===== src/rtl/fwd_hazard_unit.sv =====
// fwd_hazard_unit: forwarding select and load-use stall scoreboard; FWD_PERF_CNT_EN enables the stall counter
module fwd_hazard_unit #(
    parameter int NUM_REGS   = 8,
    parameter int NUM_SRC    = 3,
    parameter int NUM_STAGES = 3,
    localparam int REG_W = $clog2(NUM_REGS),
    localparam int SEL_W = $clog2(NUM_STAGES + 1)
) (
    input  logic                     clk,
    input  logic                     rst,
    input  logic                     advance,
    input  logic                     flush,
    input  logic                     id_valid,
    input  logic                     id_wr,
    input  logic [REG_W-1:0]         id_dest,
    input  logic [1:0]               id_kind,
    input  logic [NUM_SRC*REG_W-1:0] id_src,
    input  logic [NUM_SRC-1:0]       id_src_used,
    output logic                     stall,
    output logic [NUM_SRC*SEL_W-1:0] fwd_sel,
    output logic [NUM_SRC*2-1:0]     fwd_kind,
    output logic [15:0]              stall_cnt
);
    logic [NUM_STAGES-1:0]            e_valid;
    logic [NUM_STAGES-1:0][REG_W-1:0] e_dest;
    logic [NUM_STAGES-1:0][1:0]       e_kind;
    logic [NUM_SRC*SEL_W-1:0]         sel_c;
    logic [NUM_SRC*2-1:0]             kind_c;

    // Scan oldest to youngest so the youngest match overwrites older ones.
    always_comb begin
        stall  = 1'b0;
        sel_c  = '0;
        kind_c = '0;
        for (int i = 0; i < NUM_SRC; i++) begin
            for (int k = NUM_STAGES - 1; k >= 0; k--) begin
                if (id_src_used[i] && e_valid[k] && e_dest[k] == id_src[i*REG_W +: REG_W]) begin
                    sel_c[i*SEL_W +: SEL_W] = SEL_W'(k + 1);
                    kind_c[i*2 +: 2]        = e_kind[k];
                end
            end
            stall = stall || (sel_c[i*SEL_W +: SEL_W] == SEL_W'(1) && kind_c[i*2 +: 2] == 2'd1);
        end
    end

    always_ff @(posedge clk or posedge rst) begin
        if (rst) begin
            e_valid  <= '0;
            e_dest   <= '0;
            e_kind   <= '0;
            fwd_sel  <= '0;
            fwd_kind <= '0;
        end else if (advance) begin
            for (int k = NUM_STAGES - 1; k > 0; k--) begin
                e_valid[k] <= e_valid[k-1] && !flush;
                e_dest[k]  <= e_dest[k-1];
                e_kind[k]  <= e_kind[k-1];
            end
            e_valid[0] <= id_valid && id_wr && !stall && !flush;
            e_dest[0]  <= id_dest;
            e_kind[0]  <= id_kind;
            fwd_sel    <= (flush || stall || !id_valid) ? '0 : sel_c;
            fwd_kind   <= (flush || stall || !id_valid) ? '0 : kind_c;
        end
    end

`ifdef FWD_PERF_CNT_EN
    logic [15:0] cnt;

    always_ff @(posedge clk or posedge rst) begin
        if (rst)
            cnt <= 16'h0000;
        else if (stall && advance && !flush && cnt != 16'hFFFF)
            cnt <= cnt + 16'h0001;
    end

    assign stall_cnt = cnt;
`else
    assign stall_cnt = 16'h0000;
`endif
endmodule

===== config.mk =====
export PLATFORM = asap7
export DESIGN_NAME = fwd_hazard_unit
export DESIGN_NICKNAME = d
export VERILOG_FILES = /design/src/rtl/fwd_hazard_unit.sv
export SDC_FILE = /design/constraint.sdc
export NUM_CORES = 1
export LEC_CHECK = 0
export BUFFER_PORTS_ARGS = -buffer_cell BUFx4_ASAP7_75t_R
export CELL_PAD_IN_SITES_DETAIL_PLACEMENT = 1
export CELL_PAD_IN_SITES_GLOBAL_PLACEMENT = 1
export CORE_UTILIZATION = 48
export CORNER = TC
export CTS_BUF_LIST = BUFx2_ASAP7_75t_R
export DETAILED_ROUTE_END_ITERATION = 10
export HOLD_SLACK_MARGIN = 10.0
export PLACE_DENSITY_LB_ADDON = 0.1
export SLEW_MARGIN = 20
export SYNTH_ARGS = -nofsm -noshare
export SYNTH_HDL_FRONTEND = slang
export SYNTH_SLANG_ARGS = --single-unit

===== constraint.sdc =====
# times in ps, capacitances in fF
create_clock -name clk -period 680 [get_ports clk]
set_input_delay 68 -clock clk [delete_from_list [all_inputs] [get_ports clk]]
set_output_delay 68 -clock clk [all_outputs]
set_load 1 [all_outputs]

==> impl_metrics.json, run 1 <==
{
  "hold_slack_ps": 39.89,
  "die_outline_height_um": 9.862,
  "maximum_number_of_pins_on_one_net_before_global_route_repair": 25,
  "arrival_ps": 328,
  "syn-instance-count": 211,
  "critPathMaxFanout": 10,
  "cts_htree_levels": 2,
  "layout.cells.most_common": "BUFx4_ASAP7_75t_R",
  "detail_route.vias_per_cell": 6.133,
  "wl_per_cell_um": 1.800,
  "vias_in_the_first_global_route": 2000,
  "grt_pass1_wl_um": 980,
  "max-vdd-ir-drop_uv": 799.4,
  "ys_top_cells_by_area": "DFFASRHQNx1_ASAP7_75t_R (38%), XNOR2x2_ASAP7_75t_R (13%), BUFx2_ASAP7_75t_R (5.9%)",
  "worstHoldPathType": "in2async",
  "cell_area_synth_sq_um": 29.67,
  "worst_setup_path_start_kind": "flip-flop",
  "grt_use_total": 0.07915,
  "dpl-instance-area_sq_um": 35.17,
  "m3_wirelength_um": 304,
  "final_critical_path_setup_slack_ps": 283.7,
  "ys.warnings.count": 1,
  "average_cell_area_after_synthesis_sq_um": 0.1406,
  "slew_headroom": 0.7184,
  "post_cts.repair.setup_buffers": 0,
  "finalWirelength_um": 594,
  "drc": 0,
  "maxClockFrequency_ghz": 2.524,
  "port-buffer-count": 35,
  "total_negative_slack_ps": 0,
  "first_pass_iters": 2,
  "finish.net_count": 296,
  "tritoncts": "built",
  "grt_setup_unrepaired": "no",
  "cts-resized-gates": 0,
  "outcome": "completed",
  "routed-via-count": 2024,
  "register_clock_pin_slew_on_the_reported_worst_setup_and_hold_paths_ps": 28,
  "layout_min_cycle_time_ps": 396.3,
  "report.final.setup_viol": 0,
  "clk_root_buffer_cell": "BUFx2_ASAP7_75t_R",
  "async_flop_share": 1.000,
  "place_worst_setup_slack_ps": 339.3,
  "final_layout_size_suffix_gt1_frac": 0.3942,
  "initialDrtViolationCount": 30,
  "synth_flop_cell": "DFFASRHQNx1_ASAP7_75t_R",
  "fp.coreArea_sq_um": 59.19,
  "worst_skew_pair.late_latency_ps": 51,
  "finalHoldViolations": 0,
  "synth.yosys.seq_area_share": 0.3833,
  "reg2reg_depth": 5,
  "p_per_area_mw_per_mm2": 2954,
  "crit_required_ps": 612,
  "m2_length_um": 217,
  "final.setup_skew_ps": 4.785,
  "antenna_cells_inserted": 0,
  "max-clock-path-buffers": 2,
  "core.rowCount": 28,
  "mostFrequentLayoutCells": "BUFx4_ASAP7_75t_R (35), DFFASRHQNx1_ASAP7_75t_R (30), TIEHIx1_ASAP7_75t_R (30)",
  "detailed_place_hpwl_um": 494.7,
  "timing_max_transition_violations_final": 0,
  "pin_count": 52,
  "fp.dieArea_sq_um": 97.26,
  "cts_buffers": 5,
  "worstSetupPathType": "reg2out",
  "layout.cell_area.non_filler_sq_um": 35.72,
  "netlist.top_cell.by_area": "DFFASRHQNx1_ASAP7_75t_R",
  "clock-sinks": 30,
  "ctsHoldBuffers": 0,
  "post_detailed_route_count_of_antenna_violating_nets": 0,
  "syn_to_final_growth_pct": 20.39,
  "start_util": 0.5012,
  "chip_width_um": 9.862,
  "finalCritPeriodShare": 0.5827,
  "synth-seq-cells": 30,
  "m4_wirelength_um": 41,
  "leakagePower_nw": 26.77,
  "grt_remaining_overflow": 0,
  "worst-slew-pin-transition_ps": 90.11,
  "synth_largest_type_area_fraction": 0.3833,
  "worst_setup_path_end_kind": "output port",
  "globalplace.congestion": 0.5459,
  "synth_cell_type_count": 25,
  "max-cap-violations": 0,
  "totalPowerFinal_mw": 0.1055
}
## registers in the layout, summed over array words and instances (netlist names)
register and flops:
fwd_kind 6, e_valid 3, e_dest 9, e_kind 6, fwd_sel 6
## metal layers
metal | vias up | track usage | share of wire
M1 | 768 | - | -
M2 | 1110 | 0.1588 | 0.37
M3 | 114 | 0.1683 | 0.51
M4 | 32 | 0.02455 | 0.069
M6 | 0 | 0 | 0
M7 | - | 0 | 0
M5 | 0 | 0.03296 | 0.051
## worst paths after layout
kind | start | to | slack, ps
max | e_dest[1] | stall | 284
min | rst | e_dest[2] | 40
max reg2reg | e_dest[1] | fwd_sel[1] | 377
min reg2reg | e_kind[4] | e_kind[4] | 55
max in group asynchronous | rst | fwd_kind[2] | 551
min in group clk | id_kind[0] | e_kind[0] | 42
## area by class of cell
type                            count  area [sq um]
Clock buffer                        6        0.4374
Clock inverter                      2        0.1166
Fill cell                         462         23.47
Inverter                           27         1.181
Multi-Input combinational cell    125         15.02
Sequential cell                    30         11.37
Tap cell                           56         1.633
Tie cell                           46         2.012
Timing Repair Buffer               38         3.951
## cell usage after synthesis (all sizes together) (2+ instances only)
library cell,instances
AOI22,4
XOR2,9
XNOR2,24
OAI21,5
AO32,13
OR3,4
AOI21,9
OR4,2
BUF,27
DFFASRHQN,30
AND3,3
OA21,12
NAND2,12
AND5,2
OR2,6
OR5,6
AND2,10
INV,27
AO21,2
## logic make-up after synthesis
kind of cell,count (synthesis),share of synthesized area
AO/OA/AOI/OAI,46,0.1808
XOR/XNOR,33,0.1784
buffers and inverters,54,0.1076
flip-flops,30,0.3833
other,2,0.002948
AND/OR/NAND/NOR,46,0.1469
## report_power, final
part           total, mW  switching, mW  leakage, nW  internal [mW]
logic             0.0311         0.0123         21.3         0.0188
clock network     0.0276         0.0180        0.512        0.00966
registers         0.0467        0.00600         4.98         0.0407
total              0.106         0.0363         26.8         0.0692
## per-stage QoR
| step | cells | utilization |
|---|---|---|
| final | 330 | 0.6034 |
| after global placement | 320 | 0.5892 |
| after detailed placement | 322 | 0.5941 |
| after floorplan | 255 | - |
| after CTS | 330 | 0.6034 |
| after global routing | 330 | 0.6034 |
## worst max-delay path, cell delays in order, from the launching register on
cell and delay (ps):
DFFASRHQNx1_ASAP7_75t_R 86, XNOR2x2_ASAP7_75t_R 45, OR5x1_ASAP7_75t_R 71, AO31x2_ASAP7_75t_R 39, INVx1_ASAP7_75t_R 12, BUFx4_ASAP7_75t_R 24
(Power assumes the default switching activity.)
==> run 2: changes to the inputs <==
--- a/config.mk
+++ b/config.mk
@@ -8,7 +8,7 @@
 export BUFFER_PORTS_ARGS = -buffer_cell BUFx4_ASAP7_75t_R
 export CELL_PAD_IN_SITES_DETAIL_PLACEMENT = 1
 export CELL_PAD_IN_SITES_GLOBAL_PLACEMENT = 1
-export CORE_UTILIZATION = 48
+export CORE_UTILIZATION = 45
 export CORNER = TC
 export CTS_BUF_LIST = BUFx2_ASAP7_75t_R
 export DETAILED_ROUTE_END_ITERATION = 10
==> constraint.sdc (replaced) <==
# times in ps, capacitances in fF
create_clock -name clk -period 370 [get_ports clk]
set_input_delay 37 -clock clk [delete_from_list [all_inputs] [get_ports clk]]
set_output_delay 37 -clock clk [all_outputs]
set_load 1 [all_outputs]
==> run 2 against run 1 <==
Net effect: via count up 1.5%; setup slack worse by 270 ps; register-to-register slack got worse by 300 ps; highest routed layer unchanged; sequential power grew 84%; largest cell class unchanged; critical endpoint unchanged; critical path depth did not move; non-clock buffer count up 11; clock power rose by 87%.
==> impl_metrics.json, run 2 (synthesized netlist as in run 1, its figures left out) <==
{
  "die_outline_height_um": 10.12,
  "reg2reg_setup_slack_ps": 74,
  "wl_per_cell_um": 1.878,
  "fp.coreArea_sq_um": 63.00,
  "vias_in_the_first_global_route": 2110,
  "worst-path-stages": 5,
  "worst_setup_path_start_kind": "flip-flop",
  "crit-reg2reg-capture": "fwd_sel[3]",
  "antenna_cells_inserted": 0,
  "start_util": 0.4710,
  "report.final.setup_viol": 0,
  "maxClockFrequency_ghz": 2.779,
  "mostFrequentLayoutCells": "BUFx4_ASAP7_75t_R (35), DFFASRHQNx1_ASAP7_75t_R (30), TIEHIx1_ASAP7_75t_R (30)",
  "syn_to_final_growth_pct": 23.54,
  "totalPowerFinal_mw": 0.1978,
  "max-cap-violations": 0,
  "cts_htree_levels": 2,
  "pin_count": 52,
  "setup.worst_path.end": "stall",
  "grt_remaining_overflow": 0,
  "worst-slew-pin-transition_ps": 84.09,
  "cts_buffers": 5,
  "largest_register_ffs": 9,
  "max-vdd-ir-drop_uv": 1050,
  "leakagePower_nw": 27.72,
  "post_detailed_route_count_of_antenna_violating_nets": 0,
  "timing.critical_path.buf_inv": 2,
  "fp.dieArea_sq_um": 102.4,
  "detailed_place_hpwl_um": 519.4,
  "maximum_number_of_pins_on_one_net_before_global_route_repair": 25,
  "finish.net_count": 307,
  "chip_width_um": 10.12,
  "layout.cells.most_common": "BUFx4_ASAP7_75t_R",
  "register_clock_pin_slew_on_the_reported_worst_setup_and_hold_paths_ps": 30,
  "crit_required_ps": 333,
  "grt_pass1_wl_um": 1032,
  "finalWirelength_um": 644,
  "finalCritPeriodShare": 0.9726,
  "clock-sinks": 30,
  "core.rowCount": 29,
  "critPathMaxFanout": 10,
  "top_register": "e_dest",
  "routed-via-count": 2055,
  "slew_headroom": 0.7372,
  "outcome": "completed",
  "first_pass_iters": 4,
  "worstSetupPathType": "reg2out",
  "slowest_delay_ps": 82,
  "grt_setup_unrepaired": "no",
  "max-clock-path-buffers": 2,
  "arrival_ps": 323,
  "worst_path_dominant_cell_family": "flip-flops",
  "p_per_area_mw_per_mm2": 5395,
  "timing.critical_path.from": "e_dest[1]",
  "port-buffer-count": 35,
  "drc": 0,
  "layout_min_cycle_time_ps": 359.8,
  "initialDrtViolationCount": 34,
  "timing_max_transition_violations_final": 0,
  "clk_root_buffer_cell": "BUFx2_ASAP7_75t_R",
  "slowest_stage": "DFFASRHQNx1_ASAP7_75t_R",
  "worstHoldPathType": "in2async",
  "final_layout_size_suffix_gt1_frac": 0.4211,
  "tritoncts": "built",
  "reg2reg_depth": 5,
  "grt_use_total": 0.08244,
  "worst_setup_path_end_kind": "output port",
  "final.setup_skew_ps": 4.384,
  "total_negative_slack_ps": 0,
  "final_core_utilization": 0.5818,
  "worst_skew_pair.late_latency_ps": 51,
  "finalHoldViolations": 0,
  "r2r-start": "e_dest[1]",
  "detail_route.vias_per_cell": 5.991,
  "globalplace.congestion": 0.5542,
  "crit_chain": "XNOR2x2 -> OR5x1 -> AO31x2 -> INVx1 -> BUFx4"
}
run 2: how the worst min path moves through the flow:
stage	from	endpoint	slack (ps)
after floorplan	id_wr	e_valid[0]	47
after global placement	e_kind[5]	e_kind[5]	58
after detailed placement	e_kind[5]	e_kind[5]	58
after CTS	id_dest[2]	e_dest[2]	10
after global routing	rst	e_dest[2]	14
final	rst	e_dest[2]	15
run 2: what timing repair did:
| action | 4_1_cts | 5_1_grt |
|---|---|---|
| hold buffers | 3 | 4 |
| resized for setup | 0 | 1 |
| setup buffers | 0 | 3 |
| hold endpoints to repair | 6 | 4 |
| endpoints found under the setup margin | 0 | 1 |
run 2: per-stage QoR:
stage          worst slack [ps]  hold slack [ps]  instance area, sq um  std cells
5_1_grt                   1.534            13.92                 36.65        343
4_1_cts                   2.931            10.28                 36.09        336
6_report                  10.16            15.13                 36.65        343
3_5_place_dp              64.24            57.53                 35.31        325
2_1_floorplan             95.75            47.08                 31.59        255
3_3_place_gp              70.84            57.53                 35.02        323
run 2: layout make-up:
type	instances	area (sq um)
Timing Repair Buffer	49	4.811
Multi-Input combinational cell	125	15.03
Tie cell	46	2.012
Tap cell	58	1.691
Fill cell	469	26.35
Sequential cell	30	11.37
Clock buffer	6	0.4374
Inverter	27	1.181
Clock inverter	2	0.1166
run 2: routing by layer:
layer	wire (um)	vias to the layer above	track usage
M1	-	790	-
M2	227	1134	0.1606
M3	332	98	0.1783
M4	51	33	0.03041
M5	32	0	0.03085
M6	0	0	0
M7	0	-	0
run 2: tightest hold or removal path: cells and delay by family:
kind     cells  cell delay, ps
buf+inv      3              65
run 2: power breakdown:
| group | switching, mW | internal (mW) |
|---|---|---|
| Combinational | 0.0235 | 0.0367 |
| Sequential | 0.0110 | 0.0749 |
| Clock | 0.0339 | 0.0178 |
==> run 3: changes to the inputs <==
--- a/config.mk
+++ b/config.mk
@@ -7,8 +7,8 @@
 export LEC_CHECK = 0
 export BUFFER_PORTS_ARGS = -buffer_cell BUFx4_ASAP7_75t_R
 export CELL_PAD_IN_SITES_DETAIL_PLACEMENT = 1
-export CELL_PAD_IN_SITES_GLOBAL_PLACEMENT = 1
-export CORE_UTILIZATION = 45
+export CELL_PAD_IN_SITES_GLOBAL_PLACEMENT = 2
+export CORE_UTILIZATION = 37
 export CORNER = TC
 export CTS_BUF_LIST = BUFx2_ASAP7_75t_R
 export DETAILED_ROUTE_END_ITERATION = 10
@@ -18,3 +18,4 @@
 export SYNTH_ARGS = -nofsm -noshare
 export SYNTH_HDL_FRONTEND = slang
 export SYNTH_SLANG_ARGS = --single-unit
+export TNS_END_PERCENT = 100
==> constraint.sdc (replaced) <==
# times in ps, capacitances in fF
create_clock -name clk -period 345 [get_ports clk]
set_input_delay 34.5 -clock clk [delete_from_list [all_inputs] [get_ports clk]]
set_output_delay 34.5 -clock clk [all_outputs]
set_load 1 [all_outputs]
==> run 3 against run 2 <==
Net effect: sequential power grew 6.8%; non-clock buffer count is 3 higher; sequential share of layout area decreased by 0.23 points; design area up 0.76%; flip-flop and latch count unchanged; hold slack better by 0.52 ps; clock-buffer cell count decreased by 1; highest routed layer unchanged.
==> impl_metrics.json, run 3 (synthesized netlist as in run 1, its figures left out) <==
{
  "outcome": "completed",
  "place_worst_setup_slack_ps": 42.58,
  "finalHoldViolations": 0,
  "cts_htree_levels": 2,
  "timing_max_transition_violations_final": 0,
  "final_critical_path_setup_slack_ps": 12.95,
  "pin_count": 52,
  "max-clock-path-buffers": 2,
  "slew_headroom": 0.7013,
  "top_register": "e_dest",
  "wl_per_cell_um": 1.855,
  "mostFrequentLayoutCells": "BUFx4_ASAP7_75t_R (35), DFFASRHQNx1_ASAP7_75t_R (30), TIEHIx1_ASAP7_75t_R (30)",
  "fp.coreArea_sq_um": 76.98,
  "clock-sinks": 30,
  "antenna_cells_inserted": 0,
  "worst_path_dominant_cell_family": "flip-flops",
  "first_pass_iters": 2,
  "max-vdd-ir-drop_uv": 1304,
  "arrival_ps": 298,
  "layout.cells.non_filler": 351,
  "grt_use_total": 0.06904,
  "final_core_utilization": 0.4797,
  "finish.net_count": 310,
  "globalplace.congestion": 0.5327,
  "routed-via-count": 2061,
  "initialDrtViolationCount": 21,
  "final.setup_skew_ps": 4.382,
  "leakagePower_nw": 28.35,
  "start_util": 0.3854,
  "slowest_stage": "DFFASRHQNx1_ASAP7_75t_R",
  "total_negative_slack_ps": 0,
  "fp.dieArea_sq_um": 120.0,
  "placed_cells": 331,
  "crit_chain": "XNOR2x2 -> OR5x2 -> AO31x2 -> INVx1 -> BUFx4",
  "crit_required_ps": 311,
  "die_outline_height_um": 10.95,
  "largest_register_ffs": 9,
  "core.rowCount": 32,
  "grt_setup_unrepaired": "no",
  "tritoncts": "built",
  "layout.cells.most_common": "BUFx4_ASAP7_75t_R",
  "report.final.setup_viol": 0,
  "vias_in_the_first_global_route": 2107,
  "worst_skew_pair.late_latency_ps": 51,
  "chip_width_um": 10.95,
  "maxClockFrequency_ghz": 3.012,
  "port-buffer-count": 35,
  "worstHoldPathType": "in2reg",
  "max-cap-violations": 0,
  "final_layout_size_suffix_gt1_frac": 0.4251,
  "post_detailed_route_count_of_antenna_violating_nets": 0,
  "worstSetupPathType": "reg2out",
  "maximum_number_of_pins_on_one_net_before_global_route_repair": 31,
  "totalPowerFinal_mw": 0.2089,
  "critPathMaxFanout": 6,
  "worst_setup_path_start_kind": "flip-flop",
  "detailed_place_hpwl_um": 527.5,
  "slowest_delay_ps": 79,
  "hold_slack_ps": 15.65,
  "layout_min_cycle_time_ps": 332.1,
  "clk_root_buffer_cell": "BUFx2_ASAP7_75t_R",
  "worst-slew-pin-transition_ps": 95.58,
  "timing.critical_path.buf_inv": 2,
  "syn_to_final_growth_pct": 24.47,
  "grt_remaining_overflow": 0,
  "finalWirelength_um": 651,
  "drc": 0,
  "layout.cell_area.non_filler_sq_um": 36.93,
  "worst_setup_path_end_kind": "output port",
  "p_per_area_mw_per_mm2": 5657,
  "grt_pass1_wl_um": 1047,
  "cts_buffers": 5,
  "detail_route.vias_per_cell": 5.872,
  "register_clock_pin_slew_on_the_reported_worst_setup_and_hold_paths_ps": 30,
  "dpl-instance-area_sq_um": 35.37,
  "finalCritPeriodShare": 0.9625
}
## run 3: layer usage
layer / routed length, um / track usage
M2: 252 / 0.1395
M3: 336 / 0.1468
M4: 39 / 0.02526
M5: 22 / 0.02381
M6: 0 / 0
M7: 0 / 0
## run 3: power by group
group / switching (mW) / internal (mW)
logic: 0.0256 / 0.0391
clock network: 0.0361 / 0.0163
registers: 0.0114 / 0.0803
## run 3: repair_timing
action,4_1_cts,5_1_grt
endpoints found under the hold margin,5,0
setup buffers,7,2
setup endpoints to repair,1,1
hold buffers,5,0
pin swaps,3,0
resized for setup,1,0
## run 3: worst paths after layout
path	endpoint	slack [ps]	cells past startpoint	startpoint
hold reg to reg	e_kind[4]	55	1	e_kind[4]
max in group asynchronous	e_kind[5]	294	3	rst
min in group asynchronous	e_valid[0]	20	3	rst
setup reg to reg	fwd_kind[2]	53	5	e_dest[3]
hold / removal	e_valid[0]	16	2	id_wr
setup / recovery	stall	13	5	e_dest[0]
## run 3: area by class of cell
type	instances	area, sq um
fillers	560	40.05
multi-input cells	125	15.03
clock inverters	2	0.1166
well taps	64	1.866
tie cells	46	2.012
repair buffers	52	4.986
flip-flops and latches	30	11.37
inverters	27	1.181
clock buffers	5	0.3645
